## src/rtl/r2_seg7_display.sv

```systemverilog
// r2_seg7_display
//   Shows the 13-bit R2 debug value of pipe_MIPS32 on a 4-digit, common-anode,
//   time-multiplexed 7-segment display.
//   - Binary to BCD via a sequential double-dabble engine (13 shift steps).
//   - Digit scanner with a REFRESH_DIV-cycle prescaler per digit.
//   Optional build macro: LEADING_ZERO_BLANK_EN
//     When defined, digits 3..1 are blanked while they and every higher digit
//     are zero. Digit 0 is always shown.
module r2_seg7_display #(
   parameter int REFRESH_DIV = 100000
) (
   input  logic        clk,
   input  logic        rst,
   input  logic [12:0] value_in,
   output logic [15:0] bcd_out,
   output logic        busy,
   output logic [3:0]  an_n,
   output logic [6:0]  seg_n,
   output logic        dp_n
);

   // Prescaler width; a divide of 1 still needs a one-bit counter.
   localparam int               PRE_W    = (REFRESH_DIV > 1) ? $clog2(REFRESH_DIV) : 1;
   localparam logic [PRE_W-1:0] PRE_LAST = PRE_W'(REFRESH_DIV - 1);

   typedef enum logic [1:0] {
      IDLE  = 2'd0,
      SHIFT = 2'd1,
      DONE  = 2'd2
   } state_t;

   genvar gi;

   // ------------------------------------------------------------------
   // Conversion engine state
   // ------------------------------------------------------------------
   state_t      state_reg;
   logic [12:0] last_q;        // value whose BCD is currently in bcd_out
   logic [12:0] capture_reg;   // value being converted
   logic [28:0] shift_reg;     // {BCD[15:0], binary[12:0]}
   logic [3:0]  cnt;           // shifts already performed
   logic [15:0] bcd_adj;       // BCD part after the add-3 correction
   logic [28:0] shift_next;

   // Add-3 correction on every BCD nibble that is 5 or more, so the
   // following left shift carries correctly into the next decimal digit.
   generate
      for (gi = 0; gi < 4; gi++) begin : g_adj
         assign bcd_adj[gi*4 +: 4] =
            (shift_reg[13 + gi*4 +: 4] >= 4'd5) ? (shift_reg[13 + gi*4 +: 4] + 4'd3)
                                                : shift_reg[13 + gi*4 +: 4];
      end
   endgenerate

   // Corrected BCD and untouched binary part shifted left by one as a whole.
   assign shift_next = {bcd_adj[14:0], shift_reg[12:0], 1'b0};

   // Conversion FSM: detect a new value, run 13 double-dabble steps, publish.
   always_ff @(posedge clk or posedge rst) begin
      if (rst) begin
         state_reg   <= IDLE;
         last_q      <= '0;
         capture_reg <= '0;
         shift_reg   <= '0;
         cnt         <= '0;
         bcd_out     <= '0;
         busy        <= 1'b0;
      end else begin
         case (state_reg)
            IDLE: begin
               // Input is only looked at here, so changes during a
               // conversion are picked up once it has finished.
               if (value_in != last_q) begin
                  capture_reg <= value_in;
                  shift_reg   <= {16'h0000, value_in};
                  cnt         <= 4'd0;
                  busy        <= 1'b1;
                  state_reg   <= SHIFT;
               end
            end
            SHIFT: begin
               shift_reg <= shift_next;
               cnt       <= cnt + 4'd1;
               if (cnt == 4'd12) begin
                  state_reg <= DONE;
               end
            end
            DONE: begin
               bcd_out   <= shift_reg[28:13];
               last_q    <= capture_reg;
               busy      <= 1'b0;
               state_reg <= IDLE;
            end
            default: begin
               busy      <= 1'b0;
               state_reg <= IDLE;
            end
         endcase
      end
   end

   // ------------------------------------------------------------------
   // Digit scanner
   // ------------------------------------------------------------------
   logic [PRE_W-1:0] prescale_reg;
   logic [1:0]       digit_idx;
   logic [3:0]       digit_val;
   logic             digit_blank;
   logic [3:0]       an_next;
   logic [6:0]       seg_next;

   // Segment patterns {g,f,e,d,c,b,a}, active-low; non-decimal codes go dark.
   function automatic logic [6:0] seg_decode(input logic [3:0] d);
      logic [6:0] s;
      case (d)
         4'd0:    s = 7'b1000000;
         4'd1:    s = 7'b1111001;
         4'd2:    s = 7'b0100100;
         4'd3:    s = 7'b0110000;
         4'd4:    s = 7'b0011001;
         4'd5:    s = 7'b0010010;
         4'd6:    s = 7'b0000010;
         4'd7:    s = 7'b1111000;
         4'd8:    s = 7'b0000000;
         4'd9:    s = 7'b0010000;
         default: s = 7'b1111111;
      endcase
      return s;
   endfunction

   // Prescaler: advance to the next digit every REFRESH_DIV cycles.
   always_ff @(posedge clk or posedge rst) begin
      if (rst) begin
         prescale_reg <= '0;
         digit_idx    <= 2'd0;
      end else if (prescale_reg == PRE_LAST) begin
         prescale_reg <= '0;
         digit_idx    <= digit_idx + 2'd1;
      end else begin
         prescale_reg <= prescale_reg + PRE_W'(1);
      end
   end

`ifdef LEADING_ZERO_BLANK_EN
   // lz[i] is set when digit i and every digit above it are zero.
   logic [3:0] lz;
   generate
      for (gi = 0; gi < 4; gi++) begin : g_lz
         assign lz[gi] = ~|bcd_out[15:gi*4];
      end
   endgenerate
   assign digit_blank = (digit_idx != 2'd0) && lz[digit_idx];
`else
   assign digit_blank = 1'b0;
`endif

   // Select the active digit and form its anode and segment patterns.
   always_comb begin
      digit_val = bcd_out[{digit_idx, 2'b00} +: 4];
      an_next   = ~(4'b0001 << digit_idx);
      seg_next  = digit_blank ? 7'b1111111 : seg_decode(digit_val);
   end

   // Register the display drive every cycle so a new bcd_out shows up
   // without waiting for the digit boundary.
   always_ff @(posedge clk or posedge rst) begin
      if (rst) begin
         an_n  <= 4'b1110;
         seg_n <= 7'b1000000;
      end else begin
         an_n  <= an_next;
         seg_n <= seg_next;
      end
   end

   assign dp_n = 1'b1;

endmodule

```

## config.mk

```make
export PLATFORM = asap7
export DESIGN_NAME = r2_seg7_display
export DESIGN_NICKNAME = d
export VERILOG_FILES = /design/src/rtl/r2_seg7_display.sv
export SDC_FILE = /design/constraint.sdc
export NUM_CORES = 1
export LEC_CHECK = 0
export BUFFER_PORTS_ARGS = -buffer_cell BUFx4_ASAP7_75t_R
export CELL_PAD_IN_SITES_DETAIL_PLACEMENT = 1
export CELL_PAD_IN_SITES_GLOBAL_PLACEMENT = 2
export CORE_MARGIN = 2
export CORE_UTILIZATION = 45
export CORNER = TC
export DETAILED_ROUTE_END_ITERATION = 12
export GPL_TIMING_DRIVEN = 0
export PLACE_DENSITY = 0.84
export SLEW_MARGIN = 15
export SYNTH_ARGS = -nofsm -noshare
export SYNTH_HDL_FRONTEND = slang
export SYNTH_SLANG_ARGS = --single-unit
```

## constraint.sdc

```tcl
# times in ps, capacitances in fF
create_clock -name clk -period 630 [get_ports clk]
set_input_delay 31.5 -clock clk [delete_from_list [all_inputs] [get_ports clk]]
set_output_delay 31.5 -clock clk [all_outputs]
set_load 5 [all_outputs]
```

# ---- After elaboration in Yosys (flattened, before gate mapping)
# Memories as Yosys holds them, arrays and structs flattened. A register that Yosys moved wholly into a read port is not among the register bits.
# Index checks and enable logic that the tools add are counted.
# W data, S select, Z words.
dict set report classes {
  addsub 7
  order_cmp 4
  n_eq_ne 7
  n_shift 2
  muxes 14
  n_bitwise 2
  reduce_logical 6
}
# operator n
set op_table {}
lappend op_table {{$pmux W29 S2} 1}
lappend op_table {{$mux W29} 1}
lappend op_table {{$add A17 B1 Y17 const B} 1}
lappend op_table {{$eq A17 B17 Y1 const B} 1}
lappend op_table {{$mux W17} 1}
lappend op_table {{$ge A4 B3 Y1 const B} 4}
lappend op_table {{$mux W4} 4}
lappend op_table {{$shiftx A16 B5 Y4} 1}
lappend op_table {{$ne A13 B13 Y1} 1}
lappend op_table {{$add A4 B2 Y4 const B} 3}
lappend op_table {{$pmux W4 S2} 1}
lappend op_table {{$reduce_and A2 Y1} 4}
lappend op_table {{$add A4 B1 Y4 const B} 1}
lappend op_table {{$eq A4 B4 Y1 const B} 1}
lappend op_table {{$mux W2} 2}
lappend op_table {{$ne A2 B2 Y1 const B} 2}
lappend op_table {{$not A4 Y4} 1}
lappend op_table {{$pmux W2 S2} 1}
lappend op_table {{$shl A1 B2 Y4 const A} 1}
lappend op_table {{$add A3 B2 Y3 const B} 1}
lappend op_table {{$mux W3} 1}
lappend op_table {{$add A2 B1 Y2 const B} 1}
lappend op_table {{$eq A2 B1 Y1 const B} 1}
lappend op_table {{$eq A2 B2 Y1 const B} 1}
lappend op_table {{other kinds (5)} 5}
dict set report word_totals {
  register_bits 101
  rom_bits 112
  inputBits 15
  out_inout_bits 29
  wordCells 53
  n_memories 1
}
# memory words width read_ports rd_clocked_by_memory_dff write_ports line_no
set mem_list {}
lappend mem_list {{(name not given)} 16 7 1 1 0 115} ;# case (d)

# ---- Logic depth before layout (Yosys ltp)
# Gate-level depths: netlist of the first run.
dict set report logic_depth {
  ltp_word 3
  depth_mapped 7
  depth_no_buf 5
}

# ---- Least setup slack after synthesis of the first run
# No wires, ideal clock.
dict set report synth_timing {
  path_kind {register -> register}
  start {register prescale_reg[0]}
  end {register prescale_reg[15]}
  setup_time_ps 18.8
  arrival_ps 311.7
  required_time_ps 611.2
  path_slack_ps 299.5
  path_stages_with_launch 7
  path_buffers 1
  synth_period_minus_slack_ps 330.5
  cell_sequence {DFFASRHQNx1 OR5x1 BUFx6f OR4x2 OR5x1 XOR2x2 AND2x2}
}
dict set report synth_via {
  elab_chain_len 2
  elab_cells_between_ends 3
  classes_between {add/sub (1); eq/ne (1); mux (1)}
}
# element line_no
set synth_rtl {}
lappend synth_rtl {{start, declared} 105} ;# logic [PRE_W-1:0] prescale_reg;
lappend synth_rtl {{start signal, assigned} 140} ;# prescale_reg <= prescale_reg + PRE_W'(1);
lappend synth_rtl {{$add A17 B1 Y17 / $eq A17 B17 Y1 (equally long branches)} {140, 136}}
lappend synth_rtl {{$mux W17 *} 136} ;# end else if (prescale_reg == PRE_LAST) begin
# Mark *: on every way between the ends. The rest lies on a longest branch, timed or not.
# A chain may end at the register's enable or synchronous reset.

# ---- Worst setup path in the final report of the first run
dict set report layout_timing {
  start {register last_q[10]}
  end {register shift_reg[24]}
}
dict set report layout_via {
  elab_chain_len 3
}
# element line_no
set layout_rtl {}
lappend layout_rtl {{start, declared} 38} ;# logic [12:0] last_q;
lappend layout_rtl {{start signal, assigned} 90} ;# last_q <= capture_reg;
lappend layout_rtl {{$ne A13 B13 Y1} 73} ;# if (value_in != last_q) begin
lappend layout_rtl {{$ne A2 B2 Y1 (no line)} --}
lappend layout_rtl {{$reduce_and A2 Y1 (no line)} --}
lappend layout_rtl {{end signal, assigned} 75} ;# shift_reg <= {16'h0000, value_in};
lappend layout_rtl {{end signal, assigned} 82} ;# shift_reg <= shift_next;
lappend layout_rtl {{end, declared} 40} ;# logic [28:0] shift_reg;
# No other way between the ends.

==> implementation parameters, run 1 <==
Parameter                              Value

Status
  Outcome    complete, no violations

Synthesis
  Distinct cell type count of the synthesized netlist    32
  Area fraction in and, or, nand and nor cells after synthesis    17.43%
  Post-synthesis share of cell area spent on full adders, half adders and majority gates    0%
  Average instance area after synthesis    0.1513 um2
  Seq cells post-synth    108
  Post-synthesis sequential area ratio    51.26%
  Synthesized instance count    528
  Fraction of synthesized cell area in xor and xnor cells    5.622%
  YS warnings    1
  Area of the mapped netlist    79.87 um2
  Largest family of logic cells by synthesized area    compound AO/OA/AOI/OAI gates
  Complex-gate fraction of the synthesized area    18.82%

Place
  # port buffers    42
  HPWL after DPL    1217 um
  Final weighted congestion of routability-driven global placement    0.5657
  Total instance count after detailed placement    776

Drt
  Top Layer Used    M5
  Wire length on M2    645 um
  DRC marker count from the first detailed-route iteration    157
  Via-to-Cell Ratio    6.673
  Number of iterations in the first detailed-routing pass    3
  Routed via count    5385
  Detailed-routed wire length on M4    103 um
  Final antenna-violating net count    0
  Total routed wirelength    1624 um
  Amount of wire on M3 after detailed routing    831 um
  Remaining routing DRC violations    0
  Average detailed-routed wire length per instance    2.012 um

Cells and area
  Commonest cells after routing, fill and taps aside    TIEHIx1, DFFASRHQNx1, INVx1, NAND2x1, BUFx4
  Layout Area Growth over Synthesis    19.20%
  Share of layout cells above drive strength 1    30.10%
  Commonest non-fill, non-tap cell in the layout    TIEHIx1
  Count of inserted antenna diode cells    0
  Finished Layout Cells    807
  Fill cells    1197
  Number of flip-flops in the largest register    29
  Final net count    721
  Final core utilization    55.53%

Critical path
  Peak fanout along the critical path    10
  Destination of the worst register-to-register timing path    shift_reg[24]$_DFFE_PP0P_
  Data arrival time of the critical path    415 ps
  Kind of critical path    reg2reg
  Reg2Reg Launch Point    last_q[10]$_DFFE_PP0P_
  Chain of cells forming the critical path    XNOR2x2 > OR4x1 > OR5x1 > NAND2x1 > BUFx2 > AO221x1
  Slowest cell on crit path    DFFASRHQNx1
  Longest individual stage delay on the worst path    71 ps
  Worst Setup End Kind    register
  CP startpoint kind    register
  Count of cells along the worst register-to-register path    6
  Setup slack on the worst flop-to-flop path    264 ps
  Crit path required time    679 ps

Timing
  Max-slew violation total from the final report    0
  Setup repair after global routing missed its margin    no
  Sum of negative setup slack    0 ps
  Period utilisation layout    58.02%
  Final setup viols    0
  Worst setup skew after layout    7.400 ps
  Final Hold Fails    0
  Worst-Margin Slew    95.21 ps
  Maximum operating frequency    2736 MHz
  Worst hold slack after final layout    5.411 ps
  Slew HR    70.25%
  Tmin final    365.5 ps

Floorplanning
  Die Outline Area    300.1 um2
  Core Area    171.5 um2
  I/O pin count    44
  Vertical die dimension    17.32 um
  Die Span X    17.32 um
  Starting density of the core    46.58%
  Std-Cell Rows    48

Clock network
  Worst-skew pair later-pin latency    69 ps
  Number of buffers added by the clock tree synthesis step    9
  Total number of H-tree levels    3
  Cell at the root of the clock tree    BUFx4
  CTS tree    built
  Resized Gates After CTS    0
  Reg clk slew, reported paths    31 ps
  Sinks on Clock Net    108
  Buffer levels on the longest clock path    2

Power and ir drop
  Power per unit of standard cell area    10170 nW/um2
  Leakage component of the power    0.06378 uW
  VDD IR max    2.006 mV
  Post-layout total power    968.0 uW

Flow run
  Number of maximum-capacitance violations    0

GRT
  Combined global-route utilization of all metal layers    6.571%
  Remaining global-route overflow    0
  First-pass GRT wire length    2602 um
  Maximum number of pins on one net before global-route repair    51
  Number of global-route vias before repair    5030

Hold path
  Hold/Removal Path Class    in2async
==> cells in the mapped netlist (all sizes together) <==
| cell type | number | area share, % |
|---|---|---|
| AND2 | 8 | 0.88 |
| AND3 | 10 | 1.1 |
| AND4 | 17 | 2.2 |
| AO21 | 31 | 3.4 |
| AO211 | 2 | 0.58 |
| AO22 | 1 | 0.16 |
| AO221 | 5 | 0.91 |
| AO32 | 9 | 1.3 |
| AOI21 | 15 | 2.2 |
| AOI22 | 1 | 0.18 |
| BUF | 31 | 2.9 |
| DFFASRHQN | 108 | 51 |
| INV | 71 | 3.9 |
| NAND2 | 51 | 5.6 |
| NOR2 | 14 | 1.5 |
| NOR3 | 1 | 0.20 |
| OA21 | 45 | 5.8 |
| OA211 | 12 | 1.8 |
| OA222 | 1 | 0.22 |
| OAI21 | 11 | 1.6 |
| OAI22 | 4 | 0.73 |
| OR2 | 8 | 0.91 |
| OR3 | 30 | 3.3 |
| OR4 | 9 | 1.2 |
| OR5 | 4 | 0.58 |
| TIEHI | 1 | 0.055 |
| XNOR2 | 19 | 3.8 |
| XOR2 | 9 | 1.8 |
==> stage by stage <==
step | cell area [um2] | setup slack, ps
after floorplan | 84.59 | 181.7
after global placement | 91.68 | 53.35
after detailed placement | 92.60 | 268.7
after CTS | 95.21 | 262.6
after global routing | 95.21 | 251.7
final | 95.21 | 264.5
==> how the worst max path moves through the flow <==
| stage | startpoint | end | slack, ps |
|---|---|---|---|
| floorplan | rst | an_n[1]$_DFF_PP1_ | 182 |
| global placement | rst | seg_n[6]$_DFF_PP1_ | 53 |
| detailed placement | last_q[10]$_DFFE_PP0P_ | shift_reg[24]$_DFFE_PP0P_ | 269 |
| CTS | last_q[10]$_DFFE_PP0P_ | shift_reg[24]$_DFFE_PP0P_ | 263 |
| global route | last_q[10]$_DFFE_PP0P_ | shift_reg[24]$_DFFE_PP0P_ | 252 |
| finish | last_q[10]$_DFFE_PP0P_ | shift_reg[24]$_DFFE_PP0P_ | 264 |
==> critical path: cells and delay by family, from the launching register on <==
kind                      cells  cell delay, ps
AOI/OAI and AO/OA             1              36
xor gates and xnor gates      1              42
and+or+nand+nor               3             148
DFF                           1              71
buffers and inverters         1              47
==> cells by family after synthesis <==
logic type / Yosys count
DFF: 108
xor gates and xnor gates: 28
AOI/OAI and AO/OA: 137
and+or+nand+nor: 152
other: 1
buffers and inverters: 102
==> metal layers <==
metal / up-vias / global-route usage (%)
M6: 0 / 0
M4: 40 / 1.657
M1: 2024 / -
M3: 240 / 13.73
M5: 0 / 1.667
M7: - / 0
M2: 3081 / 14.86
==> final cells by class <==
| type | count | area, um2 | area share, % |
|---|---|---|---|
| multi-input cells | 317 | 33.45 | 35.13 |
| clock inverters | 5 | 0.4520 | 0.4747 |
| inverters | 71 | 3.149 | 3.308 |
| well taps | 96 | 2.799 | 2.940 |
| tie cells | 109 | 4.768 | 5.008 |
| flip-flops and latches | 108 | 40.94 | 43.00 |
| repair buffers | 59 | 6.255 | 6.570 |
| plain buffers | 31 | 2.333 | 2.450 |
| clock buffers | 11 | 1.064 | 1.118 |
==> report_power, final <==
group | switching [uW] | leakage (uW) | internal, uW | total [uW]
clock network | 68.1 | 0.00175 | 33.3 | 101
registers | 56.8 | 0.0185 | 298 | 355
logic | 259 | 0.0436 | 253 | 511
total | 384 | 0.0638 | 584 | 968
==> timing repair <==
item                      4_1_cts  5_1_grt
setup buffers                   0        0
hold buffers                   15        0
hold endpoints to repair       25        0
Power figures use the tool's default switching activity.
==> run 2, diff against run 1 <==
--- a/config.mk
+++ b/config.mk
@@ -9,11 +9,11 @@
 export CELL_PAD_IN_SITES_DETAIL_PLACEMENT = 1
 export CELL_PAD_IN_SITES_GLOBAL_PLACEMENT = 2
 export CORE_MARGIN = 2
-export CORE_UTILIZATION = 45
+export CORE_UTILIZATION = 38
 export CORNER = TC
 export DETAILED_ROUTE_END_ITERATION = 12
 export GPL_TIMING_DRIVEN = 0
-export PLACE_DENSITY = 0.84
+export PLACE_DENSITY = 0.76
 export SLEW_MARGIN = 15
 export SYNTH_ARGS = -nofsm -noshare
 export SYNTH_HDL_FRONTEND = slang
==> constraint.sdc (replaced) <==
# times in ps, capacitances in fF
create_clock -name clk -period 325 [get_ports clk]
set_input_delay 16.25 -clock clk [delete_from_list [all_inputs] [get_ports clk]]
set_output_delay 16.25 -clock clk [all_outputs]
set_load 5 [all_outputs]
==> run 2 against run 1 <==
Net effect: flip-flop and latch count unchanged; clock-buffer cell count decreased by 1; sequential share of layout area shrank 1.4 points; global-route usage down 0.45 points; sequential power up 94%; hold slack worse by 1.6 ps; clock skew fell by 1.3 ps; worst setup slack worse by 260 ps; critical path depth did not move; maximum frequency increased by 15%; cell area grew 3.4%; utilization is 7.8 points lower; critical endpoint is now shift_reg[16]$_DFFE_PP0P_; largest cell class unchanged.
==> implementation parameters, run 2 (synthesized netlist as in run 1, its figures left out) <==
Parameter                              Value

GRT
  Combined global-route utilization of all metal layers    6.126% (-0.45 points)
  Number of global-route vias before repair    5385 (+7.1%)
  Remaining global-route overflow    0 (unchanged)
  First-pass GRT wire length    2752 um (+5.8%)
  Maximum number of pins on one net before global-route repair    38 (-25%)

Cells and area
  Final net count    749 (+3.9%)
  Commonest cells after routing, fill and taps aside    TIEHIx1, DFFASRHQNx1, INVx1, BUFx2, BUFx4
  Count of inserted antenna diode cells    0 (unchanged)
  Non-Filler Cell Area, Final    98.42 um2 (+3.4%)
  Number of flip-flops in the largest register    29 (unchanged)
  Share of layout cells above drive strength 1    33.15% (+3.1 points)
  Commonest non-fill, non-tap cell in the layout    TIEHIx1
  Layout Area Growth over Synthesis    23.22%
  Fill cells    1332 (+11%)

Drt
  Average detailed-routed wire length per instance    2.011 um (about the same)
  Amount of wire on M3 after detailed routing    855 um (+2.9%)
  Final antenna-violating net count    0 (unchanged)
  Number of iterations in the first detailed-routing pass    3 (unchanged)
  Routed via count    5531 (+2.7%)
  Via-to-Cell Ratio    6.546 (-1.9%)
  DRC marker count from the first detailed-route iteration    97 (-38%)
  Detailed-routed wire length on M4    81 um (-21%)
  Remaining routing DRC violations    0 (unchanged)
  Wire length on M2    711 um (+10%)
  Total routed wirelength    1699 um (+4.6%)

Power and ir drop
  Part of the total power dissipated in the clock network    11.0% (+0.5 points)
  Post-layout total power    1919 uW (+98%)
  Relative contribution of sequential cells to total power    35.8% (-0.9 points)
  Internal power    1161 uW (+99%)
  VDD IR max    3.949 mV (+97%)
  Leakage component of the power    0.06850 uW (+7.4%)
  Switching share of total power    39.51% (-0.11 points)
  Share of total power in combinational logic    53.2% (+0.4 points)
  Switching component of the power    758.3 uW (+98%)
  Power per unit of standard cell area    19500 nW/um2 (+92%)

Clock network
  Buffer levels on the longest clock path    2 (unchanged)
  Reg clk slew, reported paths    33 ps (+2 ps)
  Sinks on Clock Net    108 (unchanged)
  CTS tree    built
  Cell at the root of the clock tree    BUFx4
  Worst-skew pair later-pin latency    69 ps (about the same)
  Total number of H-tree levels    3 (unchanged)
  Number of buffers added by the clock tree synthesis step    9 (unchanged)

Timing
  Period utilisation layout    98.19% (+40 points)
  Worst hold slack after final layout    3.798 ps (-1.613 ps)
  Final Hold Fails    0 (unchanged)
  Maximum operating frequency    3134 MHz (+15%)
  Slew HR    69.89% (-0.36 points)
  Tmin final    319.1 ps (-46.40 ps)
  Final setup viols    0 (unchanged)
  Sum of negative setup slack    0 ps (unchanged)
  Max-slew violation total from the final report    0 (unchanged)
  Worst setup skew after layout    6.122 ps (-1.277 ps)
  Final Worst Setup Slack    5.886 ps (-258.6 ps)
  Setup repair after global routing missed its margin    yes
  Worst-Margin Slew    96.34 ps (+1.137 ps)

Place
  Setup slack after placement    -37.83 ps (-306.5 ps)
  Final weighted congestion of routability-driven global placement    0.5480 (-3.1%)
  HPWL after DPL    1242 um (+2.0%)
  # port buffers    42 (unchanged)
  Placement-stage cell area    92.77 um2 (+0.19%)

Floorplanning
  Std-Cell Rows    53 (+10%)
  Die Outline Area    342.1 um2 (+14%)
  Vertical die dimension    18.50 um (+6.8%)
  Starting density of the core    38.71% (-7.9 points)
  I/O pin count    44 (unchanged)
  Core Area    206.3 um2 (+20%)
  Die Span X    18.50 um (+6.8%)

Status
  Outcome    complete, no violations

Critical path
  Kind of critical path    reg2reg
  Crit path required time    375 ps (-305 ps)
  Worst Setup End Kind    register
  Data arrival time of the critical path    369 ps (-46 ps)
  CP startpoint kind    register
  Peak fanout along the critical path    10 (unchanged)

Hold path
  Hold/Removal Path Class    in2async

Flow run
  Number of maximum-capacitance violations    0 (unchanged)
-- run 2: cell count changes in the layout (fill, tap and decap cells not counted), sizes merged --
cell / previous run / this run
CKINVDC: 0 / 1
BUF: 101 / 128
-- run 2: per-layer routing --
| metal | global-route usage (%) | up-vias | part of all wire (%) |
|---|---|---|---|
| M2 | 14.23 | 3214 | 42 |
| M6 | 0 | 0 | 0 |
| M7 | 0 | - | 0 |
| M5 | 1.921 | 0 | 2.9 |
| M3 | 12.46 | 200 | 50 |
| M1 | - | 2080 | - |
| M4 | 1.150 | 37 | 4.8 |
-- run 2: repair_timing --
item                                    in CTS  in global routing
hold endpoints to repair                    51                  0
pin swaps                                    6                  9
hold buffers                                28                  0
endpoints found under the setup margin      32                 22
resized for setup                            5                  3
setup buffers                               12                  3
-- run 2: stage by stage --
step / std cells / util (%)
after global routing: 845 / 47.70
after CTS: 842 / 47.48
after detailed placement: 786 / 44.96
after floorplan: 636 / -
final: 845 / 47.70
after global placement: 784 / 44.58
-- run 2: final timing paths --
path	from	slack, ps	to	cells past startpoint
worst min register to register	shift_reg[6]$_DFFE_PP0P_	56	shift_reg[6]$_DFFE_PP0P_	1
worst min-delay path	rst	4	an_n[0]$_DFF_PP0_	4
max in group asynchronous	rst	199	shift_reg[15]$_DFFE_PP0P_	6
worst max register to register	last_q[6]$_DFFE_PP0P_	6	shift_reg[16]$_DFFE_PP0P_	6
worst max-delay path	last_q[6]$_DFFE_PP0P_	6	shift_reg[16]$_DFFE_PP0P_	6
min in group clk	value_in[0]	10	capture_reg[0]$_DFFE_PP0P_	5
-- run 2: cell type report --
class | instances | area [um2] | share of cell area [%]
flip-flops and latches | 108 | 40.94 | 41.60
multi-input cells | 317 | 33.58 | 34.12
repair buffers | 87 | 8.631 | 8.770
tie cells | 109 | 4.768 | 4.844
inverters | 71 | 3.149 | 3.200
well taps | 106 | 3.091 | 3.141
plain buffers | 31 | 2.377 | 2.415
clock buffers | 10 | 1.123 | 1.141
clock inverters | 6 | 0.7582 | 0.7704
-- run 2: worst max-delay path, cell delays in order, from the launching register on --
cell and delay [ps]:
DFFASRHQNx1 70, XNOR2x2 41, OR4x1 38, OR5x1 64
NAND2x2 22, BUFx3 31, AO221x1 33
-- run 2: power by group through the flow --
stage / registers (uW) / clock network (uW) / logic [uW]
2_1_floorplan: 687 / 0 / 817
3_3_place_gp: 699 / 0 / 977
3_5_place_dp: 702 / 0 / 995
4_1_cts: 688 / 218 / 1020
5_1_grt: 697 / 229 / 1070
6_report: 687 / 212 / 1020
==> run 3, diff against run 2 <==
--- a/config.mk
+++ b/config.mk
@@ -14,6 +14,7 @@
 export DETAILED_ROUTE_END_ITERATION = 12
 export GPL_TIMING_DRIVEN = 0
 export PLACE_DENSITY = 0.76
+export RECOVER_POWER = 50
 export SLEW_MARGIN = 15
 export SYNTH_ARGS = -nofsm -noshare
 export SYNTH_HDL_FRONTEND = slang
==> run 3 against run 2 <==
Net effect: the flow now finishes with violations (max-slew violations); total power about the same; cell area decreased by 0.30%; maximum frequency about the same; cell count unchanged; non-clock buffer count unchanged; hold slack improved by 5.8 ps; first-iteration DRC count unchanged; sequential power about the same; die area unchanged; largest cell class unchanged; highest routed layer unchanged.
==> implementation parameters, run 3 (synthesized netlist as in run 1, its figures left out) <==
Parameter                              Value

Drt
  Routed via count    5534 (+0.054%)
  DRC marker count from the first detailed-route iteration    97 (unchanged)
  Via-to-Cell Ratio    6.549 (about the same)
  Average detailed-routed wire length per instance    2.009 um (about the same)
  Remaining routing DRC violations    0 (unchanged)
  Total routed wirelength    1698 um (about the same)
  Final antenna-violating net count    0 (unchanged)
  Number of iterations in the first detailed-routing pass    3 (unchanged)

Place
  Placement-stage cell area    92.77 um2 (unchanged)
  HPWL after DPL    1242 um (unchanged)
  # port buffers    42 (unchanged)
  Final weighted congestion of routability-driven global placement    0.5480 (unchanged)
  Total instance count after detailed placement    786 (unchanged)

Power and ir drop
  Relative contribution of sequential cells to total power    35.8% (about the same)
  Post-layout total power    1918 uW (about the same)
  Power per unit of standard cell area    19550 nW/um2 (+0.26%)
  Switching component of the power    758.0 uW (about the same)
  VDD IR max    3.949 mV (about the same)
  Internal power    1160 uW (about the same)
  Leakage component of the power    0.06795 uW (-0.81%)
  Switching share of total power    39.51% (about the same)
  Part of the total power dissipated in the clock network    11.0% (about the same)
  Share of total power in combinational logic    53.1% (about the same)

Critical path
  Crit path required time    375 ps (about the same)
  Chain of cells forming the critical path    XNOR2x2 > OR4x1 > OR5x1 > NAND2x2 > BUFx3 > AO221x1
  Data arrival time of the critical path    369 ps (about the same)
  Longest individual stage delay on the worst path    70 ps (about the same)
  Capture point of the critical path    shift_reg[16]$_DFFE_PP0P_
  CP startpoint kind    register
  Count of cells along the worst register-to-register path    6 (unchanged)
  Peak fanout along the critical path    10 (unchanged)
  Worst Setup End Kind    register
  Slowest cell on crit path    DFFASRHQNx1
  Launching instance or port of the critical path    last_q[6]$_DFFE_PP0P_
  Setup slack on the worst flop-to-flop path    6 ps (about the same)
  Reg2Reg Launch Point    last_q[6]$_DFFE_PP0P_
  Destination of the worst register-to-register timing path    shift_reg[16]$_DFFE_PP0P_
  Kind of critical path    reg2reg

Clock network
  Number of buffers added by the clock tree synthesis step    9 (unchanged)
  Total number of H-tree levels    3 (unchanged)
  Worst-skew pair later-pin latency    69 ps (about the same)
  Reg clk slew, reported paths    32 ps (about the same)
  Cell at the root of the clock tree    BUFx4
  Sinks on Clock Net    108 (unchanged)
  Buffer levels on the longest clock path    2 (unchanged)
  CTS tree    built

Cells and area
  Count of inserted antenna diode cells    0 (unchanged)
  Number of flip-flops in the largest register    29 (unchanged)
  Finished Layout Cells    845 (unchanged)
  Layout Area Growth over Synthesis    22.86%
  Commonest non-fill, non-tap cell in the layout    TIEHIx1
  Final core utilization    47.56% (-0.14 points)
  Final net count    749 (unchanged)
  Commonest cells after routing, fill and taps aside    TIEHIx1, DFFASRHQNx1, INVx1, BUFx2, BUFx4
  Share of layout cells above drive strength 1    33.02% (-0.14 points)
  Fill cells    1334 (+0.15%)
  Non-Filler Cell Area, Final    98.12 um2 (-0.30%)

Timing
  Max-slew violation total from the final report    38 (+38)
  Worst-Margin Slew    333.2 ps (+236.8 ps)
  Tmin final    319.2 ps (+0.1012 ps)
  Maximum operating frequency    3133 MHz (about the same)
  Setup repair after global routing missed its margin    yes
  Sum of negative setup slack    0 ps (unchanged)
  Period utilisation layout    98.22% (about the same)
  Worst setup skew after layout    6.122 ps (-0.0002700 ps)
  Final setup viols    0 (unchanged)
  Final Hold Fails    0 (unchanged)
  Slew HR    -4.116% (-74 points)

Floorplanning
  Vertical die dimension    18.50 um (unchanged)
  Die Outline Area    342.1 um2 (unchanged)
  Starting density of the core    38.71% (unchanged)
  Std-Cell Rows    53 (unchanged)
  Die Span X    18.50 um (unchanged)
  Core Area    206.3 um2 (unchanged)
  I/O pin count    44 (unchanged)

Status
  Outcome    finished, violations left
  Failing checks    max-slew violations

Flow run
  Number of maximum-capacitance violations    0 (unchanged)

GRT
  Remaining global-route overflow    0 (unchanged)
  Combined global-route utilization of all metal layers    6.126% (unchanged)
  Maximum number of pins on one net before global-route repair    38 (unchanged)
  Number of global-route vias before repair    5385 (unchanged)
  First-pass GRT wire length    2752 um (unchanged)

Hold path
  Hold/Removal Path Class    in2reg
run 3: timing repair:
item	in CTS	in global routing
gates resized for setup	5	3
hold buffers	28	0
setup buffers	12	3
endpoints found under the hold margin	51	0
pin swaps	6	9
endpoints found under the setup margin	32	22
run 3: worst min path at each step:
| stage | cells past startpoint | slack [ps] | from | endpoint |
|---|---|---|---|---|
| after global placement | 2 | 54 | value_in[0] | shift_reg[0]$_DFFE_PP0P_ |
| after detailed placement | 2 | 47 | rst | prescale_reg[16]$_DFF_PP0_ |
| after floorplan | 1 | 26 | value_in[0] | shift_reg[0]$_DFFE_PP0P_ |
| after CTS | 4 | 3 | rst | prescale_reg[16]$_DFF_PP0_ |
| after global routing | 4 | 5 | value_in[2] | capture_reg[2]$_DFFE_PP0P_ |
| final | 5 | 10 | value_in[0] | capture_reg[0]$_DFFE_PP0P_ |
run 3: per-stage QoR:
stage          worst slack (ps)  hold slack, ps
5_1_grt                 -0.9405           5.292
3_5_place_dp             -37.83           47.50
4_1_cts                 0.09309           2.994
2_1_floorplan            -4.912           26.34
6_report                  5.784           9.576
3_3_place_gp             -37.13           53.92
run 3: power by group through the flow:
stage               logic (uW)  registers [uW]  clock network (uW)
floorplan                  817             687                   0
global placement           977             699                   0
detailed placement         995             702                   0
CTS                       1020             688                 218
global route              1070             697                 229
finish                    1020             687                 212
run 3: cell type report:
type	count	area, um2	share of cell area [%]
clock inverters	6	0.7582	0.7727
flip-flops and latches	108	40.94	41.72
inverters	71	3.106	3.165
repair buffers	87	8.384	8.544
plain buffers	31	2.377	2.422
tie cells	109	4.768	4.859
well taps	106	3.091	3.150
multi-input cells	317	33.58	34.22
clock buffers	10	1.123	1.144
run 3: worst max-delay path, delay by kind of cell (launching register included):
| kind | cells | cell delay (ps) |
|---|---|---|
| AOI/OAI and AO/OA | 1 | 33 |
| xor gates and xnor gates | 1 | 41 |
| buffers and inverters | 1 | 31 |
| DFF | 1 | 70 |
| and+or+nand+nor | 3 | 124 |
run 3: per-layer routing:
layer	wire length [um]	vias to the layer above	global-route usage (%)	part of all wire, %
M1	-	2080	-	-
M2	711	3215	14.23	42
M3	855	202	12.46	50
M4	80	37	1.150	4.7
M5	50	0	1.921	2.9
M6	0	0	0	0
M7	0	-	0	0
